### config.mk
export PLATFORM = asap7
export DESIGN_NAME = tt_pi_ctrl_flat
export DESIGN_NICKNAME = d
export VERILOG_FILES = /design/src/rtl/tt_pi_ctrl_if.sv /design/src/rtl/tt_pi_ctrl.sv /design/src/flat_wrapper.sv
export SDC_FILE = /design/constraint.sdc
export NUM_CORES = 1
export LEC_CHECK = 0
export ABC_AREA = 1
export BUFFER_PORTS_ARGS = -buffer_cell BUFx2_ASAP7_75t_R
export CORE_ASPECT_RATIO = 0.75
export CORE_MARGIN = 1
export CORE_UTILIZATION = 30
export CORNER = BC
export DETAILED_ROUTE_END_ITERATION = 8
export MAX_ROUTING_LAYER = M5
export PLACE_DENSITY = 0.46
export SETUP_SLACK_MARGIN = 5.0
export SLEW_MARGIN = 25
export SYNTH_ARGS = -nofsm -noshare
export SYNTH_HDL_FRONTEND = slang
export SYNTH_SLANG_ARGS = --single-unit
### constraint.sdc
# times in ps, capacitances in fF
create_clock -name i_clk -period 365 [get_ports i_clk]
set_input_delay 36.5 -clock i_clk [delete_from_list [all_inputs] [get_ports i_clk]]
set_output_delay 36.5 -clock i_clk [all_outputs]
set_load 1 [all_outputs]
### src/rtl/tt_pi_ctrl_if.sv
// Error-sample / control-word bundle between the phase detector, the PI loop filter and the DCO.
// The master modport is the detector/testbench side; the slave modport is the loop filter.
interface tt_pi_ctrl_if #(
    parameter int ERR_W  = 16,
    parameter int CTRL_W = 16
);
    logic                     i_enable;
    logic                     i_err_valid;
    logic signed [ERR_W-1:0]  i_err;
    logic                     o_err_ready;
    logic signed [CTRL_W-1:0] o_control;
    logic                     o_control_valid;
    logic                     o_sat;
    logic                     o_locked;

    modport master (
        output i_enable, i_err_valid, i_err,
        input  o_err_ready, o_control, o_control_valid, o_sat, o_locked
    );

    modport slave (
        input  i_enable, i_err_valid, i_err,
        output o_err_ready, o_control, o_control_valid, o_sat, o_locked
    );
endinterface

### src/rtl/tt_pi_ctrl.sv
// PI loop filter driving the DCO control word: 2-stage pipeline, saturating output, anti-windup integrator.
// Optional lock detector enabled by defining TT_PI_CTRL_LOCK_DET_EN.
module tt_pi_ctrl #(
    parameter int ERR_W       = 16,
    parameter int CTRL_W      = 16,
    parameter int INT_W       = 24,
    parameter int KP_SHIFT    = 2,
    parameter int KI_SHIFT    = 6,
    parameter int LOCK_THRESH = 64,
    parameter int LOCK_CYCLES = 16
) (
    input  logic       i_clk,
    input  logic       i_rst,
    tt_pi_ctrl_if.slave bus
);

`ifdef TT_PI_CTRL_LOCK_DET_EN
    typedef enum logic [1:0] {ST_IDLE, ST_ACQUIRE, ST_LOCKED} state_t;
    localparam int CNT_W = $clog2(LOCK_CYCLES + 1);
    localparam logic [CNT_W-1:0]        CNT_LAST = CNT_W'(LOCK_CYCLES - 1);
    localparam logic signed [ERR_W:0]   THR1     = (ERR_W+1)'(LOCK_THRESH);
    localparam logic signed [ERR_W:0]   THR2     = (ERR_W+1)'(2 * LOCK_THRESH);
`else
    typedef enum logic {ST_IDLE, ST_ACQUIRE} state_t;
`endif

    // Saturation bounds expressed at the INT_W+1 working width.
    localparam logic signed [INT_W:0] INT_MAX  = {2'b00, {(INT_W-1){1'b1}}};
    localparam logic signed [INT_W:0] INT_MIN  = {2'b11, {(INT_W-1){1'b0}}};
    localparam logic signed [INT_W:0] CTRL_MAX = {{(INT_W-CTRL_W+2){1'b0}}, {(CTRL_W-1){1'b1}}};
    localparam logic signed [INT_W:0] CTRL_MIN = {{(INT_W-CTRL_W+2){1'b1}}, {(CTRL_W-1){1'b0}}};

    state_t                   state_reg;
    logic signed [INT_W-1:0]  integ_reg;
    logic signed [ERR_W-1:0]  p_reg;
    logic                     s1_valid_reg;
    logic                     clamp_hi_reg;
    logic                     clamp_lo_reg;
    logic signed [CTRL_W-1:0] control_reg;
    logic                     control_valid_reg;
    logic                     sat_reg;

    logic signed [ERR_W-1:0]  err_in;
    logic signed [ERR_W-1:0]  p_next;
    logic signed [INT_W:0]    integ_sum;
    logic signed [INT_W-1:0]  integ_next;
    logic                     skip_integ;
    logic signed [INT_W-1:0]  integ_shift;
    logic signed [INT_W:0]    ctrl_sum;
    logic                     clamp_hi;
    logic                     clamp_lo;
    logic signed [CTRL_W-1:0] ctrl_next;

    assign err_in      = bus.i_err;
    assign p_next      = err_in >>> KP_SHIFT;
    assign integ_shift = integ_reg >>> KI_SHIFT;
    assign integ_sum   = {integ_reg[INT_W-1], integ_reg}
                       + {{(INT_W+1-ERR_W){err_in[ERR_W-1]}}, err_in};
    assign ctrl_sum    = {{(INT_W+1-ERR_W){p_reg[ERR_W-1]}}, p_reg}
                       + {integ_shift[INT_W-1], integ_shift};

    // Freeze the integrator while the output is pinned and the error pushes further into the rail.
    assign skip_integ = (clamp_hi_reg && !err_in[ERR_W-1] && (err_in != '0))
                     || (clamp_lo_reg && err_in[ERR_W-1]);

    assign clamp_hi = ctrl_sum > CTRL_MAX;
    assign clamp_lo = ctrl_sum < CTRL_MIN;

    always_comb begin
        integ_next = integ_sum[INT_W-1:0];
        if (integ_sum > INT_MAX)
            integ_next = INT_MAX[INT_W-1:0];
        else if (integ_sum < INT_MIN)
            integ_next = INT_MIN[INT_W-1:0];
    end

    always_comb begin
        ctrl_next = ctrl_sum[CTRL_W-1:0];
        if (clamp_hi)
            ctrl_next = CTRL_MAX[CTRL_W-1:0];
        else if (clamp_lo)
            ctrl_next = CTRL_MIN[CTRL_W-1:0];
    end

`ifdef TT_PI_CTRL_LOCK_DET_EN
    logic signed [ERR_W:0] err_ext;
    logic                  in_lock;
    logic                  out_lock;
    logic                  in_lock_reg;
    logic                  out_lock_reg;
    logic [CNT_W-1:0]      lock_cnt_reg;
    logic                  locked_reg;

    assign err_ext  = {err_in[ERR_W-1], err_in};
    assign in_lock  = (err_ext <= THR1) && (err_ext >= -THR1);
    assign out_lock = (err_ext > THR2) || (err_ext < -THR2);

    always_ff @(posedge i_clk or posedge i_rst) begin
        if (i_rst) begin
            in_lock_reg  <= 1'b0;
            out_lock_reg <= 1'b0;
            lock_cnt_reg <= '0;
            locked_reg   <= 1'b0;
        end else if (!bus.i_enable) begin
            in_lock_reg  <= 1'b0;
            out_lock_reg <= 1'b0;
            lock_cnt_reg <= '0;
            locked_reg   <= 1'b0;
        end else begin
            if (bus.i_err_valid) begin
                in_lock_reg  <= in_lock;
                out_lock_reg <= out_lock;
            end
            // Lock status advances with the result of the sample, one edge after acceptance.
            if (s1_valid_reg) begin
                if (state_reg == ST_LOCKED) begin
                    if (out_lock_reg) begin
                        locked_reg   <= 1'b0;
                        lock_cnt_reg <= '0;
                    end
                end else if (in_lock_reg) begin
                    if (lock_cnt_reg == CNT_LAST) begin
                        locked_reg   <= 1'b1;
                        lock_cnt_reg <= '0;
                    end else begin
                        lock_cnt_reg <= lock_cnt_reg + 1'b1;
                    end
                end else begin
                    lock_cnt_reg <= '0;
                end
            end
        end
    end

    assign bus.o_locked = locked_reg;
`else
    assign bus.o_locked = 1'b0;
`endif

    always_ff @(posedge i_clk or posedge i_rst) begin
        if (i_rst) begin
            state_reg         <= ST_IDLE;
            integ_reg         <= '0;
            p_reg             <= '0;
            s1_valid_reg      <= 1'b0;
            clamp_hi_reg      <= 1'b0;
            clamp_lo_reg      <= 1'b0;
            control_reg       <= '0;
            control_valid_reg <= 1'b0;
            sat_reg           <= 1'b0;
        end else if (!bus.i_enable) begin
            // Dropping enable discards any in-flight sample and parks the DCO at mid-range.
            state_reg         <= ST_IDLE;
            integ_reg         <= '0;
            p_reg             <= '0;
            s1_valid_reg      <= 1'b0;
            clamp_hi_reg      <= 1'b0;
            clamp_lo_reg      <= 1'b0;
            control_reg       <= '0;
            control_valid_reg <= 1'b0;
            sat_reg           <= 1'b0;
        end else begin
            if (state_reg == ST_IDLE)
                state_reg <= ST_ACQUIRE;
            control_valid_reg <= s1_valid_reg;
            if (s1_valid_reg) begin
                control_reg  <= ctrl_next;
                sat_reg      <= clamp_hi || clamp_lo;
                clamp_hi_reg <= clamp_hi;
                clamp_lo_reg <= clamp_lo;
`ifdef TT_PI_CTRL_LOCK_DET_EN
                if (state_reg == ST_LOCKED && out_lock_reg)
                    state_reg <= ST_ACQUIRE;
                else if (state_reg == ST_ACQUIRE && in_lock_reg && lock_cnt_reg == CNT_LAST)
                    state_reg <= ST_LOCKED;
`endif
            end
            s1_valid_reg <= bus.i_err_valid;
            if (bus.i_err_valid) begin
                p_reg <= p_next;
                if (!skip_integ)
                    integ_reg <= integ_next;
            end
        end
    end

    assign bus.o_err_ready     = bus.i_enable;
    assign bus.o_control       = control_reg;
    assign bus.o_control_valid = control_valid_reg;
    assign bus.o_sat           = sat_reg;

endmodule
### src/flat_wrapper.sv
// flat-port wrapper written by rule: the top's interface ports become plain ports
module tt_pi_ctrl_flat 
#(
    parameter int ERR_W       = 16,
    parameter int CTRL_W      = 16,
    parameter int INT_W       = 24,
    parameter int KP_SHIFT    = 2,
    parameter int KI_SHIFT    = 6,
    parameter int LOCK_THRESH = 64,
    parameter int LOCK_CYCLES = 16
)
  (i_clk, i_rst, bus_i_enable, bus_i_err_valid, bus_i_err, bus_o_err_ready, bus_o_control, bus_o_control_valid, bus_o_sat, bus_o_locked);
  tt_pi_ctrl_if #(.ERR_W(ERR_W), .CTRL_W(CTRL_W)) bus_i ();
  input  logic i_clk;
  input  logic i_rst;
  input wire logic [$bits(bus_i.i_enable)-1:0] bus_i_enable;
  input wire logic [$bits(bus_i.i_err_valid)-1:0] bus_i_err_valid;
  input wire logic [$bits(bus_i.i_err)-1:0] bus_i_err;
  output wire logic [$bits(bus_i.o_err_ready)-1:0] bus_o_err_ready;
  output wire logic [$bits(bus_i.o_control)-1:0] bus_o_control;
  output wire logic [$bits(bus_i.o_control_valid)-1:0] bus_o_control_valid;
  output wire logic [$bits(bus_i.o_sat)-1:0] bus_o_sat;
  output wire logic [$bits(bus_i.o_locked)-1:0] bus_o_locked;
  assign bus_i.i_enable = bus_i_enable;
  assign bus_i.i_err_valid = bus_i_err_valid;
  assign bus_i.i_err = bus_i_err;
  assign bus_o_err_ready = bus_i.o_err_ready;
  assign bus_o_control = bus_i.o_control;
  assign bus_o_control_valid = bus_i.o_control_valid;
  assign bus_o_sat = bus_i.o_sat;
  assign bus_o_locked = bus_i.o_locked;
  tt_pi_ctrl #(.ERR_W(ERR_W), .CTRL_W(CTRL_W), .INT_W(INT_W), .KP_SHIFT(KP_SHIFT), .KI_SHIFT(KI_SHIFT), .LOCK_THRESH(LOCK_THRESH), .LOCK_CYCLES(LOCK_CYCLES)) u_core (.i_clk(i_clk), .i_rst(i_rst), .bus(bus_i));
endmodule
### asap7_excerpts/config.mk
# Some lines of asap7/config.mk
# A value set with ?= is a default, which the design's own settings replace.
export DONT_USE_CELLS          = *x1p*_ASAP7* *xp*_ASAP7*
export DONT_USE_CELLS          += SDF* ICG*
export IO_PLACER_H             ?= M4
export IO_PLACER_V             ?= M5
export PLACE_DENSITY ?= 0.60
export MIN_ROUTING_LAYER       ?= M2
export MIN_CLK_ROUTING_LAYER   ?= M4
export MAX_ROUTING_LAYER       ?= M7
### asap7_excerpts/tech.lef
# Some lines of asap7/lef/asap7_tech_1x_201209.lef
LAYER M1
  TYPE ROUTING ;
  DIRECTION VERTICAL ;
  PITCH 0.036 ;
  WIDTH 0.018 ;
END M1
LAYER M2
  TYPE ROUTING ;
  DIRECTION HORIZONTAL ;
  WIDTH 0.018 ;
  PITCH 0.045 0.036 ;
END M2
LAYER M3
  TYPE ROUTING ;
  DIRECTION VERTICAL ;
  PITCH 0.036 ;
  WIDTH 0.018 ;
END M3
LAYER M4
  TYPE ROUTING ;
  DIRECTION HORIZONTAL ;
  PITCH 0.048 ;
  WIDTH 0.024 ;
END M4
LAYER M5
  TYPE ROUTING ;
  DIRECTION VERTICAL ;
  PITCH 0.048 ;
  WIDTH 0.024 ;
END M5
LAYER M6
  TYPE ROUTING ;
  DIRECTION HORIZONTAL ;
  PITCH 0.064 ;
  WIDTH 0.032 ;
END M6
LAYER M7
  TYPE ROUTING ;
  DIRECTION VERTICAL ;
  PITCH 0.064 ;
  WIDTH 0.032 ;
  TYPE ROUTING ;
  DIRECTION VERTICAL ;
END M7
# Some lines of asap7/lef/asap7sc7p5t_28_R_1x_220121a.lef
SITE asap7sc7p5t
  CLASS CORE ;
  SIZE 0.054 BY 0.270 ;
END asap7sc7p5t
### asap7_excerpts/setRC.tcl
# Some lines of asap7/setRC.tcl
# Resistance in kohm and capacitance in fF, per um of wire. Final timing uses extracted values instead.
set_layer_rc -layer M2 -resistance 4.62311E-02 -capacitance 1.84542E-01
set_layer_rc -layer M3 -resistance 3.63251E-02 -capacitance 1.53955E-01
set_layer_rc -layer M4 -resistance 2.03083E-02 -capacitance 1.89434E-01
set_layer_rc -layer M5 -resistance 1.93005E-02 -capacitance 1.71593E-01
set_layer_rc -layer M6 -resistance 1.18619E-02 -capacitance 1.76146E-01
set_layer_rc -layer M7 -resistance 1.25311E-02 -capacitance 1.47030E-01
set_wire_rc -signal -resistance 3.23151E-02 -capacitance 1.73323E-01
set_wire_rc -clock -resistance 5.13971E-02 -capacitance 1.44549E-01
### asap7_excerpts/cells.lib
/* Parts of the Liberty data used for synthesis and timing (excerpt, values as in the source).
   Cells: for some kinds of gate, the type with the most total area after synthesis of run 1. It
   also covers part of the worst setup path after layout of run 1. Some of that path's arcs have
   their delay table, in full. Where several tables fit an arc's edges, the slowest sets its delay;
   tables that set no delay on this path are left out. Further tables are examples, with their first
   few index points only. All files have the units and conditions of the first. Everything else is
   left out. */
/* asap7/lib/NLDM/asap7sc7p5t_AO_RVT_FF_nldm_211120.lib.gz */
library (asap7sc7p5t_AO_RVT_FF_nldm_211120) {
  delay_model : table_lookup;
  capacitive_load_unit (1,ff);
  leakage_power_unit : "1pW";
  time_unit : "1ps";
  voltage_unit : "1V";
  nom_temperature : 0;
  nom_voltage : 0.77;
  operating_conditions (PVT_0P77V_0C) {
    process : 1;
    temperature : 0;
    voltage : 0.77;
  }
  lu_table_template (delay_template_7x7_x1) {
    variable_1 : input_net_transition;
    variable_2 : total_output_net_capacitance;
  }
  power_lut_template (power_template_7x7_x1) {
    variable_1 : input_transition_time;
    variable_2 : total_output_net_capacitance;
  }
  cell (AOI21x1_ASAP7_75t_R) {
    area : 0.11664;
    leakage_power () {
      value : 80.7926;
    }
    pin (Y) {
      direction : output;
      function : "(!A1 * !B) + (!A2 * !B)";
      max_capacitance : 23.04;
      timing () {
        related_pin : "A2";
        timing_sense : negative_unate;
        timing_type : combinational;
        cell_fall (delay_template_7x7_x1) {
          index_1 ("5, 10, 20, 40, 80, 160, 320");
          index_2 ("0.36, 0.72, 1.44, 2.88, 5.76, 11.52, 23.04");
          values ( \
            "5.28739, 6.04325, 7.53782, 10.4532, 16.2292, 27.7124, 50.6482", \
            "6.09042, 6.92913, 8.51255, 11.4528, 17.2284, 28.7081, 51.6415", \
            "7.27869, 8.257, 10.0469, 13.3079, 19.2672, 30.7599, 53.7138", \
            "8.80713, 10.0276, 12.2812, 16.0728, 22.8223, 34.6304, 57.8211", \
            "10.6259, 12.1806, 15.0858, 19.9442, 28.0086, 41.7777, 65.9898", \
            "12.4408, 14.5163, 18.3379, 24.6605, 35.0639, 52.0002, 79.5006", \
            "13.6855, 16.3585, 21.3921, 29.8121, 43.5337, 65.3478, 99.3846" \
          );
        }
      }
      internal_power () {
        related_pin : "B";
        when : "(!A1 * !A2)";
        rise_power (power_template_7x7_x1) {
          index_1 ("5, 10, 20");
          index_2 ("0.36, 0.72");
          values ( \
            "0.3248, 0.329582", \
            "0.319334, 0.321987", \
            "0.323579, 0.324528" \
          );
        }
      }
    }
    pin (A1) {
      direction : input;
      capacitance : 1.23979;
    }
    pin (A2) {
      direction : input;
      capacitance : 1.08977;
    }
    pin (B) {
      direction : input;
      capacitance : 1.24162;
    }
  }
}
/* asap7/lib/NLDM/asap7sc7p5t_INVBUF_RVT_FF_nldm_220122.lib.gz */
library (asap7sc7p5t_INVBUF_RVT_FF_nldm_211120) {
  cell (INVx1_ASAP7_75t_R) {
    area : 0.04374;
    leakage_power () {
      value : 32.6162;
    }
    pin (Y) {
      direction : output;
      function : "!A";
      max_capacitance : 46.08;
    }
    pin (A) {
      direction : input;
      capacitance : 0.683716;
    }
  }
}
/* asap7/lib/NLDM/asap7sc7p5t_OA_RVT_FF_nldm_211120.lib.gz */
library (asap7sc7p5t_OA_RVT_FF_nldm_211120) {
  lu_table_template (delay_template_7x7_x1) {
    variable_1 : input_net_transition;
    variable_2 : total_output_net_capacitance;
  }
  cell (OAI21x1_ASAP7_75t_R) {
    area : 0.11664;
    leakage_power () {
      value : 91.5746;
    }
    pin (Y) {
      direction : output;
      function : "(!A1 * !A2) + (!B)";
      max_capacitance : 46.08;
      timing () {
        related_pin : "B";
        timing_sense : negative_unate;
        timing_type : combinational;
        when : "(!A1 * A2)";
        cell_fall (delay_template_7x7_x1) {
          index_1 ("5, 10, 20, 40, 80, 160, 320");
          index_2 ("0.72, 1.44, 2.88, 5.76, 11.52, 23.04, 46.08");
          values ( \
            "6.41503, 7.94793, 10.8912, 16.7177, 28.2227, 51.147, 97.0031", \
            "7.78411, 9.36725, 12.2977, 18.1639, 29.6751, 52.5956, 98.4508", \
            "9.66994, 11.7389, 15.2334, 21.1872, 32.652, 55.5896, 101.466", \
            "12.1052, 14.8063, 19.3571, 26.8192, 38.8282, 61.7045, 107.501", \
            "15.1958, 18.5703, 24.6103, 34.2527, 49.8587, 74.4561, 119.809", \
            "19.0765, 23.6156, 31.3625, 44.044, 64.2325, 95.8091, 145.462", \
            "23.9002, 29.6323, 39.6863, 56.1053, 82.5741, 124.173, 187.561" \
          );
        }
      }
    }
    pin (A1) {
      direction : input;
      capacitance : 1.23921;
    }
    pin (A2) {
      direction : input;
      capacitance : 1.07892;
    }
    pin (B) {
      direction : input;
      capacitance : 1.37889;
    }
  }
}
/* asap7/lib/NLDM/asap7sc7p5t_SEQ_RVT_FF_nldm_220123.lib */
library (asap7sc7p5t_SEQ_RVT_FF_nldm_220123) {
  lu_table_template (delay_template_7x7) {
    variable_1 : input_net_transition;
    variable_2 : total_output_net_capacitance;
  }
  power_lut_template (passive_power_template_7x1) {
    variable_1 : input_transition_time;
  }
  cell (DFFASRHQNx1_ASAP7_75t_R) {
    area : 0.37908;
    leakage_power () {
      value : 190.671;
    }
    pin (QN) {
      direction : output;
      function : "IQN";
      max_capacitance : 46.08;
      timing () {
        related_pin : "CLK";
        timing_sense : non_unate;
        timing_type : rising_edge;
        cell_rise (delay_template_7x7) {
          index_1 ("5, 10, 20, 40, 80, 160, 320");
          index_2 ("0.72, 1.44, 2.88, 5.76, 11.52, 23.04, 46.08");
          values ( \
            "36.9439, 40.4758, 46.3054, 55.9834, 72.4464, 103.23, 163.707", \
            "38.459, 42.001, 47.8334, 57.5094, 74.0094, 104.727, 165.441", \
            "41.1668, 44.7092, 50.5411, 60.2201, 76.7139, 107.432, 168.159", \
            "45.1073, 48.6359, 54.4694, 64.1477, 80.6348, 111.372, 172.001", \
            "50.24, 53.786, 59.6159, 69.2883, 85.7843, 116.456, 177.253", \
            "56.9003, 60.432, 66.263, 75.9417, 92.3965, 123.158, 183.723", \
            "64.9872, 68.507, 74.3301, 83.9773, 100.474, 131.281, 191.669" \
          );
        }
      }
    }
    pin (CLK) {
      direction : input;
      capacitance : 0.503152;
      internal_power () {
        when : "(!D * !RESETN * !SETN * !QN)";
        rise_power (passive_power_template_7x1) {
          index_1 ("5, 10, 20");
          values ( \
            "0.3345, 0.32966, 0.324972" \
          );
        }
      }
    }
    pin (D) {
      direction : input;
      capacitance : 0.623429;
    }
    pin (RESETN) {
      direction : input;
      capacitance : 0.802909;
    }
    pin (SETN) {
      direction : input;
      capacitance : 1.16446;
    }
    ff (IQN,IQNN) {
      clear : "!SETN";
      clocked_on : "CLK";
      next_state : "!D";
      preset : "!RESETN";
    }
  }
}
# Cells and area after synthesis of run 1, for the excerpt's cell types
[synth_cell_usage] cell_type="DFFASRHQNx1" n=59 total_area_um2=22.366
[synth_cell_usage] cell_type="AOI21x1" n=57 total_area_um2=6.648
[synth_cell_usage] cell_type="OAI21x1" n=50 total_area_um2=5.832
[synth_cell_usage] cell_type="INVx1" n=110 total_area_um2=4.811
[synth_cell_usage] cell_type="other types (35)" n=406 total_area_um2=44.834
[synth_cell_usage] cell_type="all cells" n=682 total_area_um2=84.491

# Worst setup path after layout of run 1, arc by arc
# Loads are pin plus wire capacitance. Wire resistance can move a delay away from a plain table lookup.
[layout_launch] path_kind="register -> register" launch_clk_at_ps=48.5
[layout_path_arcs] cell_type="DFFASRHQNx1" pins="CLK -> QN" edges="rise -> rise" wire_delay_in_ps=0.0 in_slew_ps=18.8 fanout=3 load_fF=2.95 cell_delay_ps=50.3
[layout_path_arcs] cell_type="XNOR2x2" pins="B -> Y" edges="rise -> fall" wire_delay_in_ps=0.4 in_slew_ps=28.2 fanout=5 load_fF=4.60 cell_delay_ps=33.5
[layout_path_arcs] cell_type="AO21x1" pins="A1 -> Y" edges="fall -> fall" wire_delay_in_ps=0.4 in_slew_ps=17.6 fanout=1 load_fF=1.07 cell_delay_ps=18.9
[layout_path_arcs] cell_type="AO21x1" pins="B -> Y" edges="fall -> fall" wire_delay_in_ps=0.2 in_slew_ps=9.0 fanout=1 load_fF=0.70 cell_delay_ps=15.8
[layout_path_arcs] cell_type="AO21x1" pins="B -> Y" edges="fall -> fall" wire_delay_in_ps=0.1 in_slew_ps=7.0 fanout=2 load_fF=2.19 cell_delay_ps=19.5
[layout_path_arcs] cell_type="NAND2x1" pins="B -> Y" edges="fall -> rise" wire_delay_in_ps=0.2 in_slew_ps=14.7 fanout=3 load_fF=3.10 cell_delay_ps=15.8
[layout_path_arcs] cell_type="AOI21x1" pins="A2 -> Y" edges="rise -> fall" wire_delay_in_ps=0.6 in_slew_ps=24.1 fanout=1 load_fF=1.18 cell_delay_ps=9.8
[layout_path_arcs] cell_type="AOI21x1" pins="A2 -> Y" edges="fall -> rise" wire_delay_in_ps=0.1 in_slew_ps=13.6 fanout=3 load_fF=3.32 cell_delay_ps=16.2
[layout_path_arcs] cell_type="OAI21x1" pins="A2 -> Y" edges="rise -> fall" wire_delay_in_ps=0.5 in_slew_ps=25.2 fanout=1 load_fF=2.32 cell_delay_ps=12.7
[layout_path_arcs] cell_type="FAx1" pins="A -> CON" edges="fall -> rise" wire_delay_in_ps=0.2 in_slew_ps=17.1 fanout=3 load_fF=2.31 cell_delay_ps=25.4
[layout_path_arcs] cell_type="FAx1" pins="CON -> SN" edges="rise -> fall" wire_delay_in_ps=0.0 in_slew_ps=42.9 fanout=2 load_fF=1.85 cell_delay_ps=20.0
[layout_path_arcs] cell_type="AND2x2" pins="B -> Y" edges="fall -> fall" wire_delay_in_ps=0.1 in_slew_ps=40.7 fanout=3 load_fF=2.70 cell_delay_ps=25.7
[layout_path_arcs] cell_type="NOR2x1" pins="A -> Y" edges="fall -> rise" wire_delay_in_ps=0.2 in_slew_ps=11.3 fanout=2 load_fF=2.90 cell_delay_ps=14.1
[layout_path_arcs] cell_type="BUFx6f" pins="A -> Y" edges="rise -> rise" wire_delay_in_ps=0.2 in_slew_ps=27.6 fanout=13 load_fF=20.96 cell_delay_ps=24.0
[layout_path_arcs] cell_type="OAI21x1" pins="B -> Y" edges="rise -> fall" wire_delay_in_ps=3.8 in_slew_ps=29.3 fanout=1 load_fF=1.32 cell_delay_ps=12.7
[layout_path_arcs] cell_type="OAI21x1" pins="A2 -> Y" edges="fall -> rise" wire_delay_in_ps=0.1 in_slew_ps=15.1 fanout=1 load_fF=0.92 cell_delay_ps=10.3
[layout_path_end] arrival_time_ps=380.7 required_ps=399.4 slack_ps=18.7

==> summary by stage, run 1 <==
Status
The flow ran to the end, and the final reports show no timing, DRC or antenna violations.

Clock network
The clock passes through at most 2 buffers. Counting every sink on the clock net gives 59. Clock tree synthesis inserted a total of 9 buffers. The master cell of the clock root buffer is BUFx4. After clock tree synthesis, the clock-pin slew on the worst setup and hold paths is approximately 19 ps.

The post-cts hold buffer count is 0. The clock tree synthesis step divided the H-tree into 3 levels. The TritonCTS clock tree is built. Clock latency on the worst-skew pair, taken at its later pin, is 49 ps.

Setup path
The number of cells on the worst reg-to-reg path is 14. STA puts the critical path data arrival time at 381 ps. The timing startpoint of the critical path is u_core.integ_reg[6]$_DFFE_PP0P_. The category of the worst setup path launch point is a flip-flop.

In this run the worst path has a maximum fanout of 13. Data on the critical path is required at its endpoint by 399 ps. The setup slack of the worst register-to-register path is 19 ps. The critical register-to-register path startpoint is u_core.integ_reg[6]$_DFFE_PP0P_. By startpoint and endpoint, the worst setup path is classified as flip-flop to flip-flop.

The nature of the critical path endpoint is a flip-flop. The end of the worst register-to-register path is u_core.integ_reg[14]$_DFFE_PP0P_.

Placement
The placed instance count is 881. At the end of routability-driven placement, the weighted congestion stood at between 0.6 and 0.7. The wire-length estimate of the detail-placed layout is 1480 µm.

Buffers placed on the I/O ports in this run total 38.

Yosys
The leading register cell type out of synthesis is DFFASRHQNx1. The count of yosys warnings during synthesis is 1. The mapped cell area is around 84 µm².

In this run the mean area of a mapped cell was between 0.1 and 0.15 µm². For this run, asynchronously set or reset flops after synthesis account for 100%. The portion of the post-synthesis area used by sequential elements is a little over a quarter. Synthesis produced a netlist whose cell count is between 600 and 700. The number of different library cells used by synthesis comes to 39. The synthesis-stage register bit count is 59.

Drt
The via density per instance is 6.40. The detailed-route wire length per cell is a little over 2 µm. For this block, the via count after detailed routing is 5802. The DRC violation count after routing is 0. The violation count after the first detailed-routing iteration is 87. The first TritonRoute pass finished after 3 iterations. The routed wire length is roughly 1900 µm.

In this run the remaining antenna-violating nets after routing total 0.

Pwr
The worst-case vdd ir drop is approximately 0.0033 V. Summed over all cells, the static leakage comes to roughly 56 nW. Summing internal, switching and leakage power gives 1.84 mW. Power spread over the standard cell area amounts to 19200 nW/µm².

Floorplan
The floorplan has 53 rows. The I/O pin count is 40. For this configuration, the core starts out at a cell density of between 30% and 40%. The standard cell core area is 277 µm².

The die boundary height is 16.5 µm. The die covers ~350 µm². The horizontal extent of the die is between 20 and 25 µm.

GRT
The wire length of the first global-routing pass is 2910 µm. The pin count of the biggest net entering global routing is 60. The residual overflow from global routing is 0. The number of global-route vias before repair was around 5400. The overall global routing resource usage is 8.51%.

Final layout
The antenna diode instance count is 0. The final cell count without fillers is between 900 and 1000. The flip-flop count of the largest register, all copies and words added is 24. The layout-stage area growth over the synthesis result is 13.0%. The filler cells instantiated in the layout total 1382. The fraction of layout cells with a size suffix above 1 is just over 30%. At the end of the flow, the number of nets in the layout was 820.

STA
Derived from the worst setup path, the maximum achievable clock frequency is approximately 2900 MHz. The worst path uses ~95% of the clock period. Adding up every negative setup slack in the final design gives 0 ps. The number of max-slew violations in the final report is 0. The post-route clock skew is 3.60 ps.

The worst relative slew slack is 31.4%. The total of endpoints with negative setup slack in the final report is 0. At the pin with the least slew margin, the transition time is 220 ps. The final hold violation count is 0. Setup repair after global routing could not meet its margin everywhere. The clock period minus final worst setup slack is 346 ps.

Hold path
The class of the worst hold path is primary input to flip-flop. The worst hold path endpoint is u_core.p_reg[5]$_DFFE_PP0P_. Counting instances, the worst hold path has a depth of 2.

The startpoint identified for the worst hold timing path is bus_i_err[7].

Run
Across the run, the number of max-cap violations was 0.
stage by stage:
step	hold slack, ps	worst slack, ps	util [%]	cell area (µm²)
2_1_floorplan	39.9	8.28	-	87.1
3_3_place_gp	46.8	19.9	33.5	92.6
3_5_place_dp	46.7	16.0	33.5	92.6
4_1_cts	1.17	13.0	34.1	94.4
5_1_grt	0.470	2.66	34.5	95.5
6_report	3.28	18.7	34.5	95.5
where the power goes:
part           total (mW)  switching (mW)  internal [mW]
logic                1.27           0.684          0.582
registers           0.355          0.0710          0.284
clock network       0.214           0.108          0.106
per-layer routing:
metal  GRT usage (%)  vias up  routed length [µm]
M1                 -     2345                   -
M2              17.7     3284                 934
M3              11.5      144                 816
M4              1.66       29                  79
M5              1.17        0                  31
M6                 -        0                   0
M7                 -        -                   0
critical path, stage by stage, from the launching register on:
cell and delay [ps]:
DFFASRHQNx1 50, XNOR2x2 34, AO21x1 19, AO21x1 16, AO21x1 19, NAND2x1 16, AOI21x1 10, AOI21x1 16
OAI21x1 13, FAx1 45, AND2x2 26, NOR2x1 14, BUFx6f 24, OAI21x1 13, OAI21x1 10
layout make-up:
class / count / area (µm²) / area share [%]
well taps: 106 / 3.09 / 3.24
multi-input cells: 482 / 54.6 / 57.2
flip-flops and latches: 59 / 22.4 / 23.4
clock buffers: 12 / 1.46 / 1.53
repair buffers: 69 / 5.86 / 6.14
tie cells: 60 / 2.62 / 2.75
inverters: 115 / 5.15 / 5.39
clock inverters: 4 / 0.365 / 0.382
how the worst max path moves through the flow:
stage	to	slack [ps]
2_1_floorplan	u_core.integ_reg[10]$_DFFE_PP0P_	8
3_3_place_gp	u_core.integ_reg[15]$_DFFE_PP0P_	20
3_5_place_dp	u_core.integ_reg[14]$_DFFE_PP0P_	16
4_1_cts	u_core.integ_reg[14]$_DFFE_PP0P_	13
5_1_grt	u_core.integ_reg[14]$_DFFE_PP0P_	3
6_report	u_core.integ_reg[14]$_DFFE_PP0P_	19
synth_stat cells, types with 4 or more instances:
library cell  count  area (µm²)
INVx1           110        4.81
AO21x1           36        3.15
INVx2             4       0.233
NOR2x2           10        1.46
XNOR2x2          24        3.85
XOR2x2           29        4.65
FAx1              4       0.816
BUFx2            15        1.09
OA21x2           13        1.33
OAI22x1           4       0.583
NAND3x1          17        2.73
OAI21x1          50        5.83
MAJx2             4       0.525
OR2x2             4       0.350
AND2x2           52        4.55
NAND2x1          54        4.72
AND3x1           21        1.84
NAND2x2          15        2.19
AOI21x1          57        6.65
BUFx6f            5       0.729
NOR2x1           49        4.29
DFFASRHQNx1      59        22.4
AO22x1           25        3.28
timing repair:
| item | in CTS | in global routing |
|---|---|---|
| setup buffers | 0 | 9 |
| gates resized for setup | 0 | 3 |
| endpoints found under the setup margin | 0 | 24 |
cell families after synthesis:
| kind of cell | synth area share (%) |
|---|---|
| AND/OR/NAND/NOR | 27.6 |
| AO/OA/AOI/OAI | 25.1 |
| buffers and inverters | 8.90 |
| flip-flops | 26.5 |
| XOR/XNOR | 10.3 |
| adder cells (fa/ha/maj) | 1.59 |
| other | 0.104 |
placed cells by master, fill, tap and decap left out, drive strengths merged, types with 4 or more instances in the layout:
cell / netlist / routed
AND3: 22 / 22
XOR2: 29 / 29
TIEHI: 1 / 59
DFFASRHQN: 59 / 59
OR2: 4 / 4
MAJ: 4 / 4
BUF: 24 / 81
AND2: 53 / 53
NOR2: 59 / 59
OAI22: 4 / 4
FA: 4 / 4
AOI21: 57 / 57
XNOR2: 25 / 25
AO22: 25 / 25
INV: 115 / 119
OAI21: 50 / 50
NAND3: 17 / 17
AO21: 37 / 37
OA21: 13 / 13
NAND2: 69 / 69
Note: power is estimated with default switching activity, not from simulation.
==> run 2, diff against run 1 <==
--- a/config.mk
+++ b/config.mk
@@ -5,7 +5,6 @@
 export SDC_FILE = /design/constraint.sdc
 export NUM_CORES = 1
 export LEC_CHECK = 0
-export ABC_AREA = 1
 export BUFFER_PORTS_ARGS = -buffer_cell BUFx2_ASAP7_75t_R
 export CORE_ASPECT_RATIO = 0.75
 export CORE_MARGIN = 1
@@ -15,6 +14,7 @@
 export MAX_ROUTING_LAYER = M5
 export PLACE_DENSITY = 0.46
 export SETUP_SLACK_MARGIN = 5.0
+export SKIP_LAST_GASP = 1
 export SLEW_MARGIN = 25
 export SYNTH_ARGS = -nofsm -noshare
 export SYNTH_HDL_FRONTEND = slang
==> run 2 against run 1 <==
  * The flow now finishes with violations (setup timing)
  * Combinational power is 15% lower
  * Sequential power fell by 13%
  * Global-route usage grew 1.2 points
  * Critical path depth up 2
  * Clock power barely moved
  * Clock-buffer cell count grew 1
  * Cell area increased by 3.0%
  * Clock skew down 0.64 ps
  * Cell count shrank 0.77%
  * Critical path type unchanged
  * Largest power group unchanged
  * Highest routed layer unchanged
==> summary by stage, run 2 <==
Yosys
In this run the biggest area consumer among cell types represents 28.0% of the synthesized area. The mean instance size in the synthesized netlist is 0.132 µm². The cell with the most instances after synthesis is INVx1. The portion of the post-synthesis area used by sequential elements is 28.0%.

The post-synthesis cell type count is 47. The mapped cell area is 79.9 µm². For this run, asynchronously set or reset flops after synthesis account for between 90% and 100%.

Among all flip-flop cells after synthesis, the most frequent one is DFFASRHQNx1. The cell count after synthesis came out at 606. The count of yosys warnings during synthesis is 1. In this run, synthesis produced a sequential element count of 59. The biggest area contributor in the post-synthesis netlist is DFFASRHQNx1.

In the post-synthesis netlist, the biggest area contributors are DFFASRHQNx1 (28%), XNOR2x2 (8.2%), NAND2x1 (4.7%). Ranked by instance count, the synthesized netlist is headed by INVx1 (67), DFFASRHQNx1 (59), NAND2x1 (43).

Run
Max-cap violations in this run came to 0.

STA
The worst relative slew slack is between 30% and 40%. The post-route clock skew is 2.96 ps. The slew of the pin with the lowest slew margin is 205 ps. The worst path uses 106% of the clock period.

The minimum hold slack is 12.6 ps. The final critical-path setup slack is -22.0 ps. Summed over all failing endpoints, the final setup total negative slack is -361 ps. The final hold violation count is 0. The maximum achievable frequency is around 2600 MHz.

The number of max-slew violations in the final report is 0. Setup repair after global routing could not meet its margin everywhere. Setup violations remaining at the end of the flow were counted as 23.

After layout, the minimum clock period comes to 387 ps.

Final layout
Cells with a size suffix above 1 make up between 40% and 50% of the layout. The top cell types in the final layout, fill and taps aside, are BUFx3 (105), INVx1 (64), DFFASRHQNx1 (59), TIEHIx1 (59), NAND2x1 (42). The flip-flop count of the largest register, all copies and words added is 24. The finished cells cover a little under 100 µm².

Relative to the synthesized area, the layout overhead comes to 23.0%. The final design utilization is 37.3%. The number of antenna diodes in the final layout is 0. The most common cell after layout, fill and taps aside is BUFx3. For this run, the number of standard cells in the final layout without fillers is 900. The net count of the finished layout is between 800 and 900.

GRT
The residual overflow from global routing is 0. The number of global-route vias before repair is 5675. The wire length of the first global-routing pass is 3120 µm. Entering global routing, the biggest net connects 60 pins. For this run, the total global-route usage over all layers was measured as 9.67%.

Clock network
The insertion delay of the later-clocked pin in the worst-skew pair is 48 ps. The clock edge transition at the registers on the reported setup and hold paths is about 18 ps. The H-tree level count is 3.

The clock buffer count from CTS is 9. TritonCTS built the clock tree. The clock net sink count is ~60. The master cell of the clock root buffer is BUFx4. The clock passes through at most 2 buffers.

Pwr
The sequential power share is 19.3%. The power share of the combinational group is between 60% and 70%. The clock network is responsible for a little over an eighth of the overall power. The total internal power is approximately 950 µW.

Across the VDD grid, the largest voltage drop is 0.00334 V. In this run switching power makes up 40.6% of total power. The net switching component of the power is about 650 µW.

The total power divided by cell area is 16300 nW/µm². The leakage component of the power is about 60 nW.

Floorplan
The full die area is between 300 and 400 µm². The initial utilization of the core area, before any placement, comes to around 30%. The I/O pin count is 40. The die boundary height is approximately 16 µm.

The floorplan has 52 rows. The horizontal extent of the die is between 20 and 25 µm. The standard cell core area is 264 µm².

Drt
For this block, wires on M2 add up to 955 µm. The routed design uses about 940 µm of M3 wire. The routed design uses approximately 140 µm of M4 wire.

The number of optimization iterations in the first detailed-route pass is 4. The count of antenna-violating nets left after detailed routing is 0. The via total after detailed routing is 6363. The violation count after the first detailed-routing iteration is 153. Dividing the detail-routed via count by the number of cells gives 7.07. The detailed-route wire length per cell is 2.29 µm. The DRC violation count after routing is 0. Wires add up to 2060 µm.

Status
The final reports fail on setup timing. The run finished, with violations left.

Hold path
The worst hold path belongs to the class primary input to flip-flop.

Setup path
STA classifies the critical path endpoint as a flip-flop. STA puts the critical path data required time at 400 ps. The worst setup path is launched from a flip-flop. Data on the critical path arrives at its endpoint at 422 ps. The setup slack of the worst register-to-register path is -22 ps. Of all nets on the critical path, the largest fanout is 5. The class of the most critical setup path is flip-flop to flip-flop.

Placement
In this run, placement finished with an instance count of approximately 860. Buffers placed on the I/O ports in this run total 38. The final weighted congestion of routability-driven global placement is between 0.6 and 0.7.

The half-perimeter wire length after detailed placement is 1540 µm. The cell area after placement is 93.9 µm².
==> run 2: kinds of logic (layout without fill, tap and decap cells) <==
| kind of cell | Yosys count | count (layout) | share of synthesized area, % |
|---|---|---|---|
| AND/OR/NAND/NOR | 196 | 198 | 23.5 |
| AO/OA/AOI/OAI | 157 | 159 | 24.4 |
| buffers and inverters | 109 | 237 | 7.92 |
| flip-flops | 59 | 59 | 28.0 |
| XOR/XNOR | 56 | 56 | 11.3 |
| adder cells (fa/ha/maj) | 27 | 27 | 4.80 |
| other | 2 | 60 | 0.109 |
==> run 2: path summary, 6_finish.rpt <==
kind,startpoint,end,depth (start not counted)
setup / recovery,u_core.integ_reg[12]$_DFFE_PP0P_,u_core.integ_reg[21]$_DFFE_PP0P_,16
hold / removal,bus_i_err_valid,u_core.s1_valid_reg$_DFF_PP0_,3
setup reg to reg,u_core.integ_reg[12]$_DFFE_PP0P_,u_core.integ_reg[21]$_DFFE_PP0P_,16
hold reg to reg,u_core.bus.o_control[4]$_DFFE_PP0P_,u_core.bus.o_control[4]$_DFFE_PP0P_,2
max in group asynchronous,i_rst,u_core.integ_reg[14]$_DFFE_PP0P_,2
min in group asynchronous,i_rst,u_core.bus.o_control[2]$_DFFE_PP0P_,2
==> run 2: cell type report <==
type,instances,area (µm²)
timing repair buffer,154,13.4
clock buffer,13,1.57
multi-input combinational,440,52.2
clock inverter,3,0.233
fill,1300,165
tie,60,2.62
sequential,59,22.4
inverter,67,2.97
tap,104,3.03
==> run 2: repair_timing <==
item                                   CTS  global route
setup endpoints to repair               40            40
gates resized for setup                 16             3
pin swaps                               18            25
hold buffers                             1             0
gates cloned                             5             2
endpoints found under the hold margin    1             0
setup buffers                            6             7
==> run 2: per-stage QoR <==
stage / power [mW] / setup WS (ps)
after floorplan: 1.13 / -44.7
after global placement: 1.34 / -22.6
after detailed placement: 1.34 / -27.0
after CTS: 1.58 / -16.4
after global routing: 1.67 / -32.7
final: 1.61 / -22.0
==> run 2: critical path, cell delays in order (launching register included) <==
cell and delay (ps):
DFFASRHQNx1 51, INVx1 15, NOR2x1 15, OR3x1 22
AO222x2 32, AO21x1 20, AOI22x1 14, OR2x2 18
OA21x2 15, OA21x2 17, FAx1 38, AND2x2 23
OR3x2 30, OR3x1 24, AO211x2 18, NAND2x1 7
OR2x2 14
==> run 2: power groups by stage <==
| stage | Combinational, mW | Sequential [mW] | Clock, mW |
|---|---|---|---|
| 6_report | 1.08 | 0.310 | 0.213 |
| 3_3_place_gp | 1.03 | 0.314 | 0 |
| 5_1_grt | 1.13 | 0.314 | 0.224 |
| 4_1_cts | 1.06 | 0.310 | 0.216 |
| 2_1_floorplan | 0.821 | 0.310 | 0 |
| 3_5_place_dp | 1.03 | 0.315 | 0 |
==> run 2: layer usage <==
metal / up-vias / share of wire [%] / track usage, %
M6: 0 / 0 / -
M4: 29 / 6.9 / 1.71
M5: 0 / 1.4 / 1.32
M3: 291 / 45 / 13.7
M2: 3627 / 46 / 19.4
M1: 2416 / - / -
M7: - / 0 / -
==> run 3, diff against run 2 <==
--- a/config.mk
+++ b/config.mk
@@ -12,10 +12,9 @@
 export CORNER = BC
 export DETAILED_ROUTE_END_ITERATION = 8
 export MAX_ROUTING_LAYER = M5
-export PLACE_DENSITY = 0.46
+export PLACE_DENSITY = 0.55
 export SETUP_SLACK_MARGIN = 5.0
 export SKIP_LAST_GASP = 1
-export SLEW_MARGIN = 25
 export SYNTH_ARGS = -nofsm -noshare
 export SYNTH_HDL_FRONTEND = slang
 export SYNTH_SLANG_ARGS = --single-unit
==> run 3 against run 2 <==
  * The run still ends with setup timing unresolved
  * Die area is the same
  * Sequential share of layout area shrank 0.21 points
  * Clock-buffer cell count is the same
  * Critical endpoint unchanged
==> summary by stage, run 3 (synthesized netlist as in run 2, its figures left out) <==
GRT
The number of global-route vias before repair is 5466. The first global-routing pass estimated 3040 µm of wire. The overall global routing resource usage is 9.44%.

The pin count of the biggest net entering global routing is 60. The residual overflow from global routing is 0.

Setup path
Data on the critical path is required at its endpoint by approximately 400 ps. The largest fanout of any net on the critical path is 6. The nature of the critical path endpoint is a flip-flop. The critical register-to-register path startpoint is u_core.integ_reg[12]$_DFFE_PP0P_.

The data arrival time of the critical path is between 400 and 500 ps. The setup path with the least slack is of type flip-flop to flip-flop. STA classifies the critical path startpoint as a flip-flop.

The timing startpoint of the critical path is u_core.integ_reg[12]$_DFFE_PP0P_.

STA
The final hold violation count is 0. The number of max-slew violations in the final report came to 0. The maximum achievable frequency is around 2600 MHz. Setup violations remaining at the end of the flow were counted as 22.

In the post-route analysis, the smallest setup slack over all paths is -22.8 ps. At the pin with the least slew margin, the transition time is 205 ps. The post-route clock skew is 2.82 ps. The accumulated negative setup slack is -327 ps. In this run the tightest slew margin relative to its limit is 36.0%. The minimum hold slack is 12.6 ps. The clock period minus final worst setup slack is 388 ps. The worst path uses 106% of the clock period. Setup repair after global routing could not meet its margin everywhere.

Drt
The sum of M3 wire segment lengths after detailed routing is 899 µm. Wires add up to just over 2000 µm. The count of antenna-violating nets left after detailed routing is 0. The via density per instance is around 7.

The via total after detailed routing is 6350. The number of optimization iterations in the first detailed-route pass is 5. The detailed-route wire length per cell is 2.23 µm. The DRC violation count after routing is 0.

The detailed router finished its first iteration with 155 violations. In the detailed route, the total length drawn on M4 is ~180 µm. The total routed wire length on the M2 layer is 906 µm.

Final layout
The library cell used most frequently in the layout, excluding fill and tap cells, is BUFx3. Of the cells placed in the final design, the portion with a size suffix greater than 1 is 48.9%. Compared with the post-synthesis result, the final layout area differs by 24.2%. The net count of the finished layout is 821. The final design instance area without fill is ~99 µm². The register with the most flip-flops in the layout has 24 of them.

The antenna diode instance count is 0. Leaving out fill and tap cells, the most frequent cells in the layout are BUFx3 (108), INVx1 (64), DFFASRHQNx1 (59), TIEHIx1 (59), NAND2x1 (42). Excluding fillers, the count of instances in the completed layout stands at 905.

Floorplan
Measured along the y axis, the die boundary spans approximately 16 µm. The horizontal extent of the die is 20.8 µm. The initial utilization of the core area, before any placement, comes to 30.3%.

In this run the standard cell core region covers between 200 and 300 µm². The full die area is 336 µm². The I/O pin count is 40.

The initialized floorplan defines 52 standard-cell rows.

Clock network
The tree built by TritonCTS fans out to 59 sinks. The clock edge transition at the registers on the reported setup and hold paths is between 15 and 20 ps. The insertion delay of the later-clocked pin in the worst-skew pair is 47 ps. The buffer levels on the longest clock path is 2.

TritonCTS built the clock tree. The tree is rooted in a BUFx4. TritonCTS created 9 clock buffers.

The H-tree level count is 3.

Pwr
The worst-case vdd ir drop is 0.00374 V. The total power divided by cell area is 16500 nW/µm². The leakage component of the power is 61.8 nW.

The post-route total power is 1.64 mW.

Hold path
The launch instance of the worst min-delay path is bus_i_err_valid. The min-delay analysis places its worst path in the category primary input to flip-flop.

Placement
The number of I/O port buffers is 38. The half-perimeter wire length after detailed placement is 1520 µm. The final weighted congestion of routability-driven global placement is 0.606.

The cell area after placement is 94.7 µm². The placed instance count is ~870.

Run
The number of violations of the max-capacitance limit is 0.

Status
The flow ran to the end, but the final reports show violations. The final reports fail on setup timing.
## run 3: cell types whose count changed in the layout (fill, tap and decap cells not counted), moves of 2 or more
cell / before / now
BUFx12: 1 / 3
BUFx3: 105 / 108
BUFx6f: 8 / 10
INVx3: 2 / 0
## run 3: layout make-up
class	instances	area (µm²)
fill	1294	165
multi-input combinational	440	52.3
sequential	59	22.4
timing repair buffer	160	14.1
tap	104	3.03
inverter	67	2.97
tie	60	2.62
clock buffer	13	1.79
clock inverter	2	0.175
## run 3: through the flow
stage	setup WS (ps)	utilization, %
after floorplan	-44.7	-
after global placement	-15.9	35.9
after detailed placement	-22.4	35.9
after CTS	-17.9	37.4
after global routing	-29.0	37.6
final	-22.8	37.6
## run 3: power by group
part           switching [mW]  total, mW  internal [mW]
clock network           0.101      0.231          0.129
registers              0.0476      0.309          0.261
logic                   0.506       1.10          0.590
total                   0.654       1.64          0.981
## run 3: timing repair
| item | 4_1_cts | 5_1_grt |
|---|---|---|
| setup buffers | 10 | 6 |
| gates resized for setup | 17 | 7 |
| hold buffers | 1 | 0 |
| gates cloned | 5 | 1 |
| hold endpoints to repair | 1 | 0 |
| endpoints found under the setup margin | 40 | 40 |
| pin swaps | 23 | 15 |
## run 3: final timing paths
path                                                             to  slack, ps  cells past startpoint
worst max-delay path               u_core.integ_reg[21]$_DFFE_PP0P_        -23                     16
worst min-delay path                  u_core.s1_valid_reg$_DFF_PP0_         13                      3
worst max register to register     u_core.integ_reg[21]$_DFFE_PP0P_        -23                     16
worst min register to register  u_core.bus.o_control[4]$_DFFE_PP0P_         51                      2
max in group asynchronous          u_core.integ_reg[18]$_DFFE_PP0P_        289                      2
min in group asynchronous       u_core.bus.o_control[3]$_DFFE_PP0P_         34                      2
## run 3: critical path, stage by stage (launching register included)
cell and delay [ps]:
DFFASRHQNx1 52, INVx1 16, NOR2x1 13, OR3x1 21, AO222x2 32, AO21x1 19, AOI22x1 14, OR2x2 18
OA21x2 15, OA21x2 17, FAx1 37, AND2x2 23, OR3x2 33, OR3x1 25, AO211x2 18, NAND2x1 7
OR2x2 14
## run 3: per-layer routing
layer  up-vias  part of all wire (%)  global-route usage (%)
M1        2427                     -                       -
M2        3574                    45                    19.0
M3         314                    45                    13.1
M4          35                   8.7                    1.95
M5           0                   1.8                    1.44
M6           0                     0                       -
M7           -                     0                       -
